File: config.mk
export PLATFORM = ihp-sg13g2
export DESIGN_NAME = l1_l2_arbiter
export DESIGN_NICKNAME = d
export VERILOG_FILES = /design/src/rtl/l1_l2_arbiter_pkg.sv /design/src/rtl/l1_l2_arbiter_select.sv /design/src/rtl/l1_l2_arbiter.sv
export SDC_FILE = /design/constraint.sdc
export NUM_CORES = 1
export LEC_CHECK = 0
export ABC_AREA = 1
export BUFFER_PORTS_ARGS = -buffer_cell sg13g2_buf_2
export CORE_AREA = 18 18 453 456
export DETAILED_ROUTE_END_ITERATION = 8
export DIE_AREA = 0 0 471 474
export SKIP_CTS_REPAIR_TIMING = 1
export SYNTH_ARGS = -nofsm -noshare
export SYNTH_HDL_FRONTEND = slang
export SYNTH_SLANG_ARGS = --single-unit
export TNS_END_PERCENT = 20
File: constraint.sdc
create_clock -name clk -period 1.1 [get_ports clk]
set_input_delay 0.055 -clock clk [delete_from_list [all_inputs] [get_ports clk]]
set_output_delay 0.055 -clock clk [all_outputs]
set_load 0.01 [all_outputs]
File: src/rtl/l1_l2_arbiter_pkg.sv
// Shared types for the L1 -> L2 port arbiter.
package l1_l2_arbiter_pkg;

    localparam int LINE_WIDTH = 256;

    typedef enum logic [1:0] {
        IDLE,
        GRANT_I,
        GRANT_D,
        DONE
    } arb_state_t;

    typedef enum logic {
        OWN_I,
        OWN_D
    } arb_owner_t;

    typedef enum logic {
        XFER_READ,
        XFER_WRITE
    } arb_type_t;

    function automatic logic [3:0] streak_inc(input logic [3:0] s);
        return (s == 4'hF) ? s : s + 4'd1;
    endfunction

endpackage

File: src/rtl/l1_l2_arbiter_select.sv
// Winner pick between icache and dcache.
// dcache wins unless its streak has starved a waiting icache.
module l1_arb_select
    import l1_l2_arbiter_pkg::*;
#(
    parameter int MAX_D_STREAK = 4
) (
    input  logic       i_req,
    input  logic       d_req,
    input  logic [3:0] streak,
    output logic       grant_i,
    output logic       grant_d
);

    logic force_i;

    always_comb begin
        force_i = i_req && (streak == 4'(MAX_D_STREAK));
        grant_i = i_req && (!d_req || force_i);
        grant_d = d_req && !grant_i;
    end

endmodule

File: src/rtl/l1_l2_arbiter.sv
// Single-outstanding arbiter sharing the L2 port between icache and dcache.
// Optional perf counters enabled by L1_L2_ARB_PERF_EN.
module l1_l2_arbiter
    import l1_l2_arbiter_pkg::*;
#(
    parameter int MAX_D_STREAK = 4
) (
    input  logic                  clk,
    input  logic                  reset,
    input  logic                  icache_read,
    input  logic [31:0]           icache_addr,
    output logic [LINE_WIDTH-1:0] icache_rdata,
    output logic                  icache_resp,
    input  logic                  dcache_read,
    input  logic                  dcache_write,
    input  logic [31:0]           dcache_addr,
    input  logic [LINE_WIDTH-1:0] dcache_wdata,
    output logic [LINE_WIDTH-1:0] dcache_rdata,
    output logic                  dcache_resp,
    output logic                  l2_read,
    output logic                  l2_write,
    output logic [31:0]           l2_address,
    output logic [LINE_WIDTH-1:0] l2_wdata,
    input  logic [LINE_WIDTH-1:0] l2_rdata,
    input  logic                  l2_resp
`ifdef L1_L2_ARB_PERF_EN
    ,
    output logic [31:0]           arb_i_grants,
    output logic [31:0]           arb_d_grants,
    output logic [31:0]           arb_stall_cycles
`endif
);

    arb_state_t            state_q, state_d;
    arb_owner_t            owner_q, owner_d;
    arb_type_t             type_q, type_d;
    logic [31:0]           addr_q, addr_d;
    logic [LINE_WIDTH-1:0] wdata_q, wdata_d;
    logic [LINE_WIDTH-1:0] rdata_q, rdata_d;
    logic [3:0]            streak_q, streak_d;

    logic d_req;
    logic grant_i;
    logic grant_d;
    logic busy;

    assign d_req = dcache_read | dcache_write;

    l1_arb_select #(
        .MAX_D_STREAK(MAX_D_STREAK)
    ) u_select (
        .i_req  (icache_read),
        .d_req  (d_req),
        .streak (streak_q),
        .grant_i(grant_i),
        .grant_d(grant_d)
    );

    always_comb begin
        state_d  = state_q;
        owner_d  = owner_q;
        type_d   = type_q;
        addr_d   = addr_q;
        wdata_d  = wdata_q;
        rdata_d  = rdata_q;
        streak_d = streak_q;
        unique case (state_q)
            IDLE: begin
                if (grant_i) begin
                    state_d  = GRANT_I;
                    owner_d  = OWN_I;
                    type_d   = XFER_READ;
                    addr_d   = icache_addr;
                    streak_d = 4'd0;
                end else if (grant_d) begin
                    state_d  = GRANT_D;
                    owner_d  = OWN_D;
                    type_d   = dcache_write ? XFER_WRITE : XFER_READ;
                    addr_d   = dcache_addr;
                    wdata_d  = dcache_wdata;
                    streak_d = icache_read ? streak_inc(streak_q) : 4'd0;
                end
            end
            GRANT_I, GRANT_D: begin
                if (l2_resp) begin
                    if (type_q == XFER_READ) begin
                        rdata_d = l2_rdata;
                    end
                    state_d = DONE;
                end
            end
            DONE: begin
                state_d = IDLE;
            end
            default: begin
                state_d = IDLE;
            end
        endcase
    end

    always_comb begin
        busy         = (state_q == GRANT_I) || (state_q == GRANT_D);
        l2_read      = busy && (type_q == XFER_READ);
        l2_write     = busy && (type_q == XFER_WRITE);
        l2_address   = addr_q;
        l2_wdata     = wdata_q;
        icache_resp  = (state_q == DONE) && (owner_q == OWN_I);
        dcache_resp  = (state_q == DONE) && (owner_q == OWN_D);
        icache_rdata = rdata_q;
        dcache_rdata = rdata_q;
    end

    always_ff @(posedge clk) begin
        if (reset) begin
            state_q  <= IDLE;
            owner_q  <= OWN_I;
            type_q   <= XFER_READ;
            addr_q   <= '0;
            wdata_q  <= '0;
            rdata_q  <= '0;
            streak_q <= '0;
        end else begin
            state_q  <= state_d;
            owner_q  <= owner_d;
            type_q   <= type_d;
            addr_q   <= addr_d;
            wdata_q  <= wdata_d;
            rdata_q  <= rdata_d;
            streak_q <= streak_d;
        end
    end

`ifdef L1_L2_ARB_PERF_EN
    logic [31:0] i_grants_q, i_grants_d;
    logic [31:0] d_grants_q, d_grants_d;
    logic [31:0] stall_q, stall_d;
    logic        own_i;
    logic        own_d;

    // A requester is served from its grant until its resp cycle.
    always_comb begin
        own_i      = (state_q != IDLE) && (owner_q == OWN_I);
        own_d      = (state_q != IDLE) && (owner_q == OWN_D);
        i_grants_d = i_grants_q;
        d_grants_d = d_grants_q;
        stall_d    = stall_q;
        if (state_q == IDLE && grant_i) begin
            i_grants_d = i_grants_q + 32'd1;
        end
        if (state_q == IDLE && grant_d) begin
            d_grants_d = d_grants_q + 32'd1;
        end
        if ((icache_read && !own_i) || (d_req && !own_d)) begin
            stall_d = stall_q + 32'd1;
        end
    end

    always_ff @(posedge clk) begin
        if (reset) begin
            i_grants_q <= '0;
            d_grants_q <= '0;
            stall_q    <= '0;
        end else begin
            i_grants_q <= i_grants_d;
            d_grants_q <= d_grants_d;
            stall_q    <= stall_d;
        end
    end

    assign arb_i_grants     = i_grants_q;
    assign arb_d_grants     = d_grants_q;
    assign arb_stall_cycles = stall_q;
`endif

endmodule

==> results of run 1 <==
==> power by group through the flow <==
stage	Combinational, mW	Clock, mW	Sequential [mW]
finish	32.5	19.6	39.2
detailed placement	25.8	0	39.2
global route	34.7	20.6	39.7
CTS	25.9	19.8	39.0
global placement	25.4	0	39.1
floorplan	13.8	0	39.3
==> metal layers <==
layer	up-vias	global-route usage	wire, um
Metal5	-	0	126
Metal4	22	0.00788	13900
Metal3	1306	0.153	79800
Metal2	13765	0.244	105000
Metal1	13722	-	-
==> sequential cells by signal (all words and copies together) (netlist names) <==
register	count
dcache_rdata	256
l2_address	32
l2_wdata	256
owner_q	1
state_q	2
streak_q	4
type_q	1
==> worst paths after layout <==
path | endpoint | from | slack (ps)
max | dcache_rdata[1] | state_q[1] | -290
max reg2reg | dcache_rdata[1] | state_q[1] | -290
min reg2reg | dcache_rdata[194] | dcache_rdata[194] | 300
min | dcache_rdata[209] | l2_rdata[209] | -50
==> kinds of logic after synthesis <==
family	count (synthesis)
other	1
AO/OA/AOI/OAI	621
flip-flops	552
XOR/XNOR	1
buffers and inverters	714
AND/OR/NAND/NOR	835
==> worst max-delay path: cells and delay by family (launching register included) <==
family          cells  cell delay, ps
compound gates      2             250
simple gates        3             210
buf+inv             7             600
flops               1             180
==> cell type report <==
type,count,share of cell area
inverter,268,0.0185
antenna,1,0.0000665
clock inverter,1,0.0000887
timing repair buffer,2418,0.364
tie,552,0.0490
multi-input combinational,1457,0.184
sequential,552,0.331
clock buffer,98,0.0543
==> cells in the final DEF (no fill, tap or decap), types with 165 or more instances in the layout <==
| cell type | n |
|---|---|
| buf_2 | 1474 |
| dlygate4sd3_1 | 575 |
| tiehi | 552 |
| dfrbpq_1 | 550 |
| a21oi_1 | 321 |
| o21ai_1 | 293 |
| nor2_2 | 278 |
| inv_1 | 262 |
| nor2_1 | 246 |
| nor3_2 | 245 |
| buf_16 | 165 |
==> synthesized netlist by cell type (all sizes together) <==
cell / count
nand3: 4
nand2b: 1
nor2: 524
and3: 1
o21ai: 293
dfrbpq: 552
inv: 268
buf: 446
tiehi: 1
nor2b: 2
xor2: 1
nand2: 46
nor3: 257
a21oi: 328
==> results.yml, run 1 <==
status:
  status: "finished with violations"
  violations: "negative hold slack, max-fanout violations, negative setup slack"
setup_path:
  path_common_cell: "buf_8"
  critPathLaunchType: "register"
  cpMaxStageDelayCell: "dfrbpq_2"
  ff2ff_path_depth: 12
  cpPeakStageDelay_ps: 180
  path_cells: "buf_2 -> nand2_2 -> inv_2 -> nor3_2 -> buf_8 -> nand2_2 -> buf_8 -> buf_8 -> buf_8 -> buf_4 -> o21ai_1 -> a21oi_1"
  cp.arrival_ps: 1610
  required_ps: 1320
  cp_max_fo: 8
  end_kind: "register"
  worst-setup-path-type: "reg2reg"
finish:
  postLayoutCellArea_um2: 81800
  area_growth_pct: 68.7
  fillers: 10804
  multiInputGateArea_um2: 15000
  seq_area_um2: 27000
  final_util: 0.433
  nets: 5918
  layout.cells.non_filler: 5347
  drive_above_1_share: 0.434
grt:
  grt_pass1_wl_um: 236000
  grtUsageTotal: 0.0987
  grt_pass1_vias: 25178
  grt_overflow: 0
  grt_max_degree: 17
  antenna_found_initial: 4
sta:
  setup_violations: 547
  min_period_ps: 1390
  timing.hold.ws_ps: -54.2
  post-route-period-util: 1.27
  drv_fanout: 1
  rsz0062_at_grt: "true"
  fmax_ghz: 0.717
  fin_ws_ps: -294
  finalHoldViolCount: 1
  tightest_slew_ps: 297
  max_slew_margin: 0.881
  finClkSkew_ps: 14.9
  finalSetupTns_ps: -74240
  drv_slew: 0
power:
  ir_worst_vdd_uv: 23100
  clkPwrFrac: 0.215
  netSwitchingPower_mw: 26.4
  seqPwrFrac: 0.429
  power_mw: 91.4
  power_frac_comb: 0.356
  p_per_area_nw_per_um2: 1120
  p_leak_nw: 7540
  switching_share: 0.288
  internal-power_mw: 65.1
synth:
  yosys.cell_types.count: 25
  synth.area.top_cells: "dfrbpq_1 (56%), nor3_2 (8.1%), a21oi_1 (6.1%)"
  synth-compound-area-share: 0.116
  synth-simple-area-share: 0.189
  muxShareOfSynthArea: 0
  yosysWarnings: 1
  ys_seq_area_frac: 0.558
  netlist_instances: 2724
  synthXorXnorAreaFrac: 0.000299
  ys_seq_elements: 552
  synth_comb_area_leader: "simple AND/OR/NAND/NOR gates"
  synth_top_cell_by_area: "dfrbpq_1"
  synth_top_area_share: 0.558
  synth_area_um2: 48500
  syn_area_per_cell_um2: 17.8
placed_design:
  dp_cells: 4640
  dpl.hpwl_um: 155000
  port_buffers: 1385
  dp_slack_ps: -549
  placed_area_um2: 65000
  place_congestion: 0.688
min_path:
  hp-class: "in2reg"
  whs_path_depth: 3
cts:
  clk_pin_slew_ps: 30
  clk_path_buf_depth: 3
  cts_tree: "built"
  clk_latency_ps: 350
  cts_sinks: 552
  htree_levels: 4
  cts_made_buffers: 87
  cts_root_buffer: "buf_16"
route:
  post-route-drc-count: 0
  avgRoutedWirePerCell_um: 37.1
  via_per_inst: 5.39
  drt-total-wl_um: 199000
  via_count: 28815
  ant_nets: 0
  dr.pass1.iters: 5
  first_iter_violations: 2061
floorplanning:
  design.die.area_um2: 223000
  die-width_um: 471
  io_pins: 1386
  core_um2: 189000
  die_h_um: 474
  n_tap_cell: 0
  start_util: 0.257
  num_rows: 115
job:
  maxCapViolCount: 0
No activity file was read; power rests on OpenSTA's default activity.
==> run 2: changes to the inputs <==
--- a/config.mk
+++ b/config.mk
@@ -10,7 +10,6 @@
 export CORE_AREA = 18 18 453 456
 export DETAILED_ROUTE_END_ITERATION = 8
 export DIE_AREA = 0 0 471 474
-export SKIP_CTS_REPAIR_TIMING = 1
 export SYNTH_ARGS = -nofsm -noshare
 export SYNTH_HDL_FRONTEND = slang
 export SYNTH_SLANG_ARGS = --single-unit
==> results.yml, run 2 (same netlist as run 1, synthesis figures left out) <==
floorplanning:
  die-width_um: 471
  die_h_um: 474
  io_pins: 1386
  n_tap_cell: 0
  core_um2: 189000
  num_rows: 115
  design.die.area_um2: 223000
  start_util: 0.257
route:
  via_per_inst: 5.38
  avgRoutedWirePerCell_um: 37.2
  metal4_length_um: 13800
  metal3_length_um: 80500
  ant_nets: 0
  wl_metal2_um: 105000
  via_count: 28827
  first_iter_violations: 1906
  post-route-drc-count: 0
  dr.pass1.iters: 5
  drt-total-wl_um: 199000
power:
  p_leak_nw: 7500
  ir_worst_vdd_uv: 21200
  power_frac_comb: 0.363
  p_per_area_nw_per_um2: 1120
  clkPwrFrac: 0.212
  internal-power_mw: 65.9
  switching_share: 0.289
  power_mw: 92.6
  netSwitchingPower_mw: 26.7
  seqPwrFrac: 0.425
cts:
  htree_levels: 4
  cts_made_buffers: 87
  clk_latency_ps: 360
  clk_pin_slew_ps: 30
  cts_tree: "built"
  cts_root_buffer: "buf_16"
  clk_path_buf_depth: 3
  cts_sinks: 552
setup_path:
  cp.arrival_ps: 1550
  required_ps: 1320
  crit_start: "state_q[0]"
  cpMaxStageDelayCell: "dfrbpq_2"
  worst-setup-path-type: "reg2reg"
  worstReg2RegStart: "state_q[0]"
  r2r-end: "dcache_rdata[76]"
  path_cells: "nor2_2 -> buf_1 -> nor3_2 -> buf_8 -> nand2_2 -> buf_8 -> buf_4 -> buf_4 -> buf_4 -> o21ai_1 -> a21oi_1"
  critPathLaunchType: "register"
  cpPeakStageDelay_ps: 190
  crit_end: "dcache_rdata[76]"
  end_kind: "register"
  ff2ff_path_depth: 11
  rrSetupSlack_ps: -240
  path_common_cell: "buf_4"
  cp_max_fo: 8
sta:
  rsz0062_at_grt: "true"
  post-route-period-util: 1.21
  drv_fanout: 1
  fin_ws_ps: -236
  fmax_ghz: 0.749
  finClkSkew_ps: 14.4
  min_period_ps: 1340
  finalHoldViolCount: 0
  finalSetupTns_ps: -77640
  setup_violations: 542
  tightest_slew_ps: 279
  max_slew_margin: 0.889
  timing.hold.ws_ps: 71.8
  drv_slew: 0
finish:
  drive_above_1_share: 0.448
  nets: 5930
  fillers: 10769
  final_cell_mix: "buf_2 (1474), dlygate4sd3_1 (577), tiehi (552), dfrbpq_1 (549), nor2_2 (339)"
  antenna_cells: 0
  area_growth_pct: 70.5
  final_common_cell: "buf_2"
grt:
  grt_pass1_wl_um: 265000
  grtUsageTotal: 0.109
  antenna_found_initial: 2
  grt_max_degree: 17
  grt_overflow: 0
  grt_pass1_vias: 28644
min_path:
  hp-class: "in2reg"
  whs_path_depth: 4
placed_design:
  port_buffers: 1385
  place_congestion: 0.688
  dpl.hpwl_um: 155000
status:
  status: "finished with violations"
  violations: "max-fanout violations, negative setup slack"
job:
  maxCapViolCount: 0
## run 2: cell types whose count changed in the layout (fill, tap and decap cells not counted), sizes merged
cell / before / now
antennanp: 1 / 0
buf: 1941 / 1951
dlygate4sd3: 575 / 577
## run 2: worst min path at each step
stage,from,to,slack [ps]
2_1_floorplan,icache_addr[0],l2_address[0],170
3_3_place_gp,icache_addr[8],l2_address[8],230
3_5_place_dp,dcache_wdata[54],l2_wdata[54],240
4_1_cts,dcache_write,type_q,20
5_1_grt,reset,l2_address[5],60
6_report,reset,l2_address[4],70
## run 2: power groups by stage
stage          sequential [mW]  clock, mW  combinational [mW]
2_1_floorplan             39.3          0                13.8
3_3_place_gp              39.1          0                25.4
6_report                  39.3       19.6                33.6
3_5_place_dp              39.2          0                25.8
4_1_cts                   39.1       19.8                30.4
5_1_grt                   39.8       20.6                35.8
## run 2: critical path: cells and delay by family, from the launching register on
| family | cells | cell delay, ps |
|---|---|---|
| AOI/OAI and AO/OA | 2 | 190 |
| buffers and inverters | 6 | 650 |
| DFF | 1 | 190 |
| and+or+nand+nor | 3 | 170 |
## run 2: repair_timing
action                                  4_1_cts  5_1_grt
setup buffers                                12       33
endpoints found under the hold margin       545        0
hold buffers                                577        0
cloned                                        0        0
pin swaps                                    68       73
gates resized for setup                     235      167
endpoints found under the setup margin      551      555
## run 2: stage by stage
stage / instances / cell area, um2 / setup WS (ps) / util
floorplan: 3275 / 52500 / -11.0 / -
global placement: 4635 / 64900 / -371 / 0.344
detailed placement: 4640 / 65000 / -549 / 0.344
CTS: 5327 / 80800 / -253 / 0.428
global route: 5358 / 82700 / -331 / 0.438
finish: 5358 / 82700 / -236 / 0.438
## run 2: cell type report
type                            instances  area (um2)  area share
Clock buffer                           98        4450      0.0538
Clock inverter                          1        7.26   0.0000878
Inverter                              268        1520      0.0184
Multi-Input combinational cell       1457       15300       0.185
Sequential cell                       552       27000       0.327
Tie cell                              552        4010      0.0485
Timing Repair Buffer                 2430       30400       0.367
## run 2: layer usage
layer   part of all wire  vias to the layer above  track usage
Metal1                 -                    13745            -
Metal5           0.00077                        -            0
Metal2              0.53                    13843        0.273
Metal3              0.40                     1215        0.159
Metal4             0.069                       24       0.0158
==> run 3: changes to the inputs <==
--- a/config.mk
+++ b/config.mk
@@ -7,9 +7,9 @@
 export LEC_CHECK = 0
 export ABC_AREA = 1
 export BUFFER_PORTS_ARGS = -buffer_cell sg13g2_buf_2
-export CORE_AREA = 18 18 453 456
+export CORE_AREA = 18 18 455 458
 export DETAILED_ROUTE_END_ITERATION = 8
-export DIE_AREA = 0 0 471 474
+export DIE_AREA = 0 0 473 476
 export SYNTH_ARGS = -nofsm -noshare
 export SYNTH_HDL_FRONTEND = slang
 export SYNTH_SLANG_ARGS = --single-unit
==> constraint.sdc (replaced) <==
create_clock -name clk -period 1.3 [get_ports clk]
set_input_delay 0.065 -clock clk [delete_from_list [all_inputs] [get_ports clk]]
set_output_delay 0.065 -clock clk [all_outputs]
set_load 0.01 [all_outputs]
==> results.yml, run 3 (same netlist as run 1, synthesis figures left out) <==
status:
  status: "finished with violations"
  violations: "max-fanout violations, negative setup slack"
route:
  post-route-drc-count: 0
  ant_nets: 0
  avgRoutedWirePerCell_um: 37.7
  drt-total-wl_um: 201000
  via_per_inst: 5.43
  first_iter_violations: 2068
  dr.pass1.iters: 5
  via_count: 28981
finish:
  nets: 5911
  final_cell_mix: "buf_2 (1469), dlygate4sd3_1 (603), tiehi (552), dfrbpq_1 (551), a21oi_1 (318)"
  final_util: 0.422
  fillers: 11055
  antenna_cells: 0
  area_growth_pct: 66.4
  drive_above_1_share: 0.429
  layout.cells.non_filler: 5338
  final_common_cell: "buf_2"
cts:
  clk_latency_ps: 360
  cts_root_buffer: "buf_16"
  clk_pin_slew_ps: 30
  cts_tree: "built"
  htree_levels: 4
  clk_path_buf_depth: 3
  cts_made_buffers: 86
  cts_sinks: 552
setup_path:
  crit_end: "dcache_rdata[220]"
  required_ps: 1550
  worstReg2RegStart: "state_q[0]"
  cp_max_fo: 8
  critPathLaunchType: "register"
  rrSetupSlack_ps: -70
  end_kind: "register"
  crit_start: "state_q[0]"
  worst-setup-path-type: "reg2reg"
  ff2ff_path_depth: 13
  r2r-end: "dcache_rdata[220]"
  cp.arrival_ps: 1620
sta:
  timing.hold.ws_ps: 265
  fmax_ghz: 0.731
  finClkSkew_ps: 35.9
  fin_ws_ps: -68.6
  rsz0062_at_grt: "true"
  post-route-period-util: 1.05
  max_slew_margin: 0.877
  finalHoldViolCount: 0
  setup_violations: 13
  min_period_ps: 1370
  drv_fanout: 1
  tightest_slew_ps: 308
  finalSetupTns_ps: -261
  drv_slew: 0
power:
  power_mw: 75.9
  p_per_area_nw_per_um2: 940
  ir_worst_vdd_uv: 15000
  p_leak_nw: 7730
grt:
  antenna_found_initial: 7
  grt_pass1_wl_um: 268000
  grt_overflow: 0
  grt_max_degree: 17
  grt_pass1_vias: 28421
  grtUsageTotal: 0.109
placed_design:
  port_buffers: 1385
  place_congestion: 0.665
  dpl.hpwl_um: 157000
  dp_cells: 4623
min_path:
  hp-class: "in2reg"
  min_from: "dcache_wdata[162]"
floorplanning:
  io_pins: 1386
  num_rows: 116
  n_tap_cell: 0
  die-width_um: 473
  start_util: 0.253
  core_um2: 191000
  design.die.area_um2: 225000
  die_h_um: 476
job:
  maxCapViolCount: 0
[run 3: power breakdown]
| part | internal, mW | switching, mW |
|---|---|---|
| clock network | 10.8 | 5.63 |
| registers | 30.4 | 2.92 |
| logic | 12.4 | 13.7 |
| total | 53.6 | 22.3 |
[run 3: per-stage QoR]
stage	instance area, um2	worst slack, ps
finish	80700	-68.6
global route	80700	-167
CTS	78700	1.21
detailed placement	64800	-445
global placement	64800	-302
floorplan	52500	171
[run 3: routing by layer]
layer / up-vias / routed length (um) / part of all wire / track usage
Metal5: - / 297 / 0.0015 / 0
Metal4: 38 / 14700 / 0.073 / 0.0151
Metal3: 1376 / 80400 / 0.40 / 0.158
Metal2: 13884 / 106000 / 0.53 / 0.275
Metal1: 13683 / - / - / -
[run 3: final cells by class]
type                            instances  area, um2  area share
Sequential cell                       552      27000       0.335
Clock buffer                           97       4400      0.0545
Tie cell                              552       4010      0.0496
Multi-Input combinational cell       1457      15100       0.187
Timing Repair Buffer                 2412      28700       0.355
Inverter                              268       1510      0.0187
[run 3: timing repair]
action	4_1_cts	5_1_grt
hold buffers	575	28
endpoints found under the hold margin	543	46
endpoints found under the setup margin	313	366
pin swaps	1	93
gates resized for setup	13	209
setup buffers	4	12
[run 3: how the worst min path moves through the flow]
stage                                   end  slack [ps]  depth (start not counted)
after floorplan               l2_address[0]         180                          2
after global placement        l2_address[9]         240                          3
after detailed placement      l2_address[8]         250                          3
after CTS                 dcache_rdata[185]          10                          4
after global routing          l2_wdata[162]           1                          4
final                         l2_wdata[162]         270                          4
[run 3: critical path: stages (launching register included)]
cell and delay (ps):
dfrbpq_1 180, buf_2 90, nand2_2 40, inv_2 30, nor3_2 100, nand2_2 70
buf_8 100, buf_4 90, buf_8 100, buf_8 90, buf_4 80, buf_4 90
o21ai_1 120, a21oi_1 60
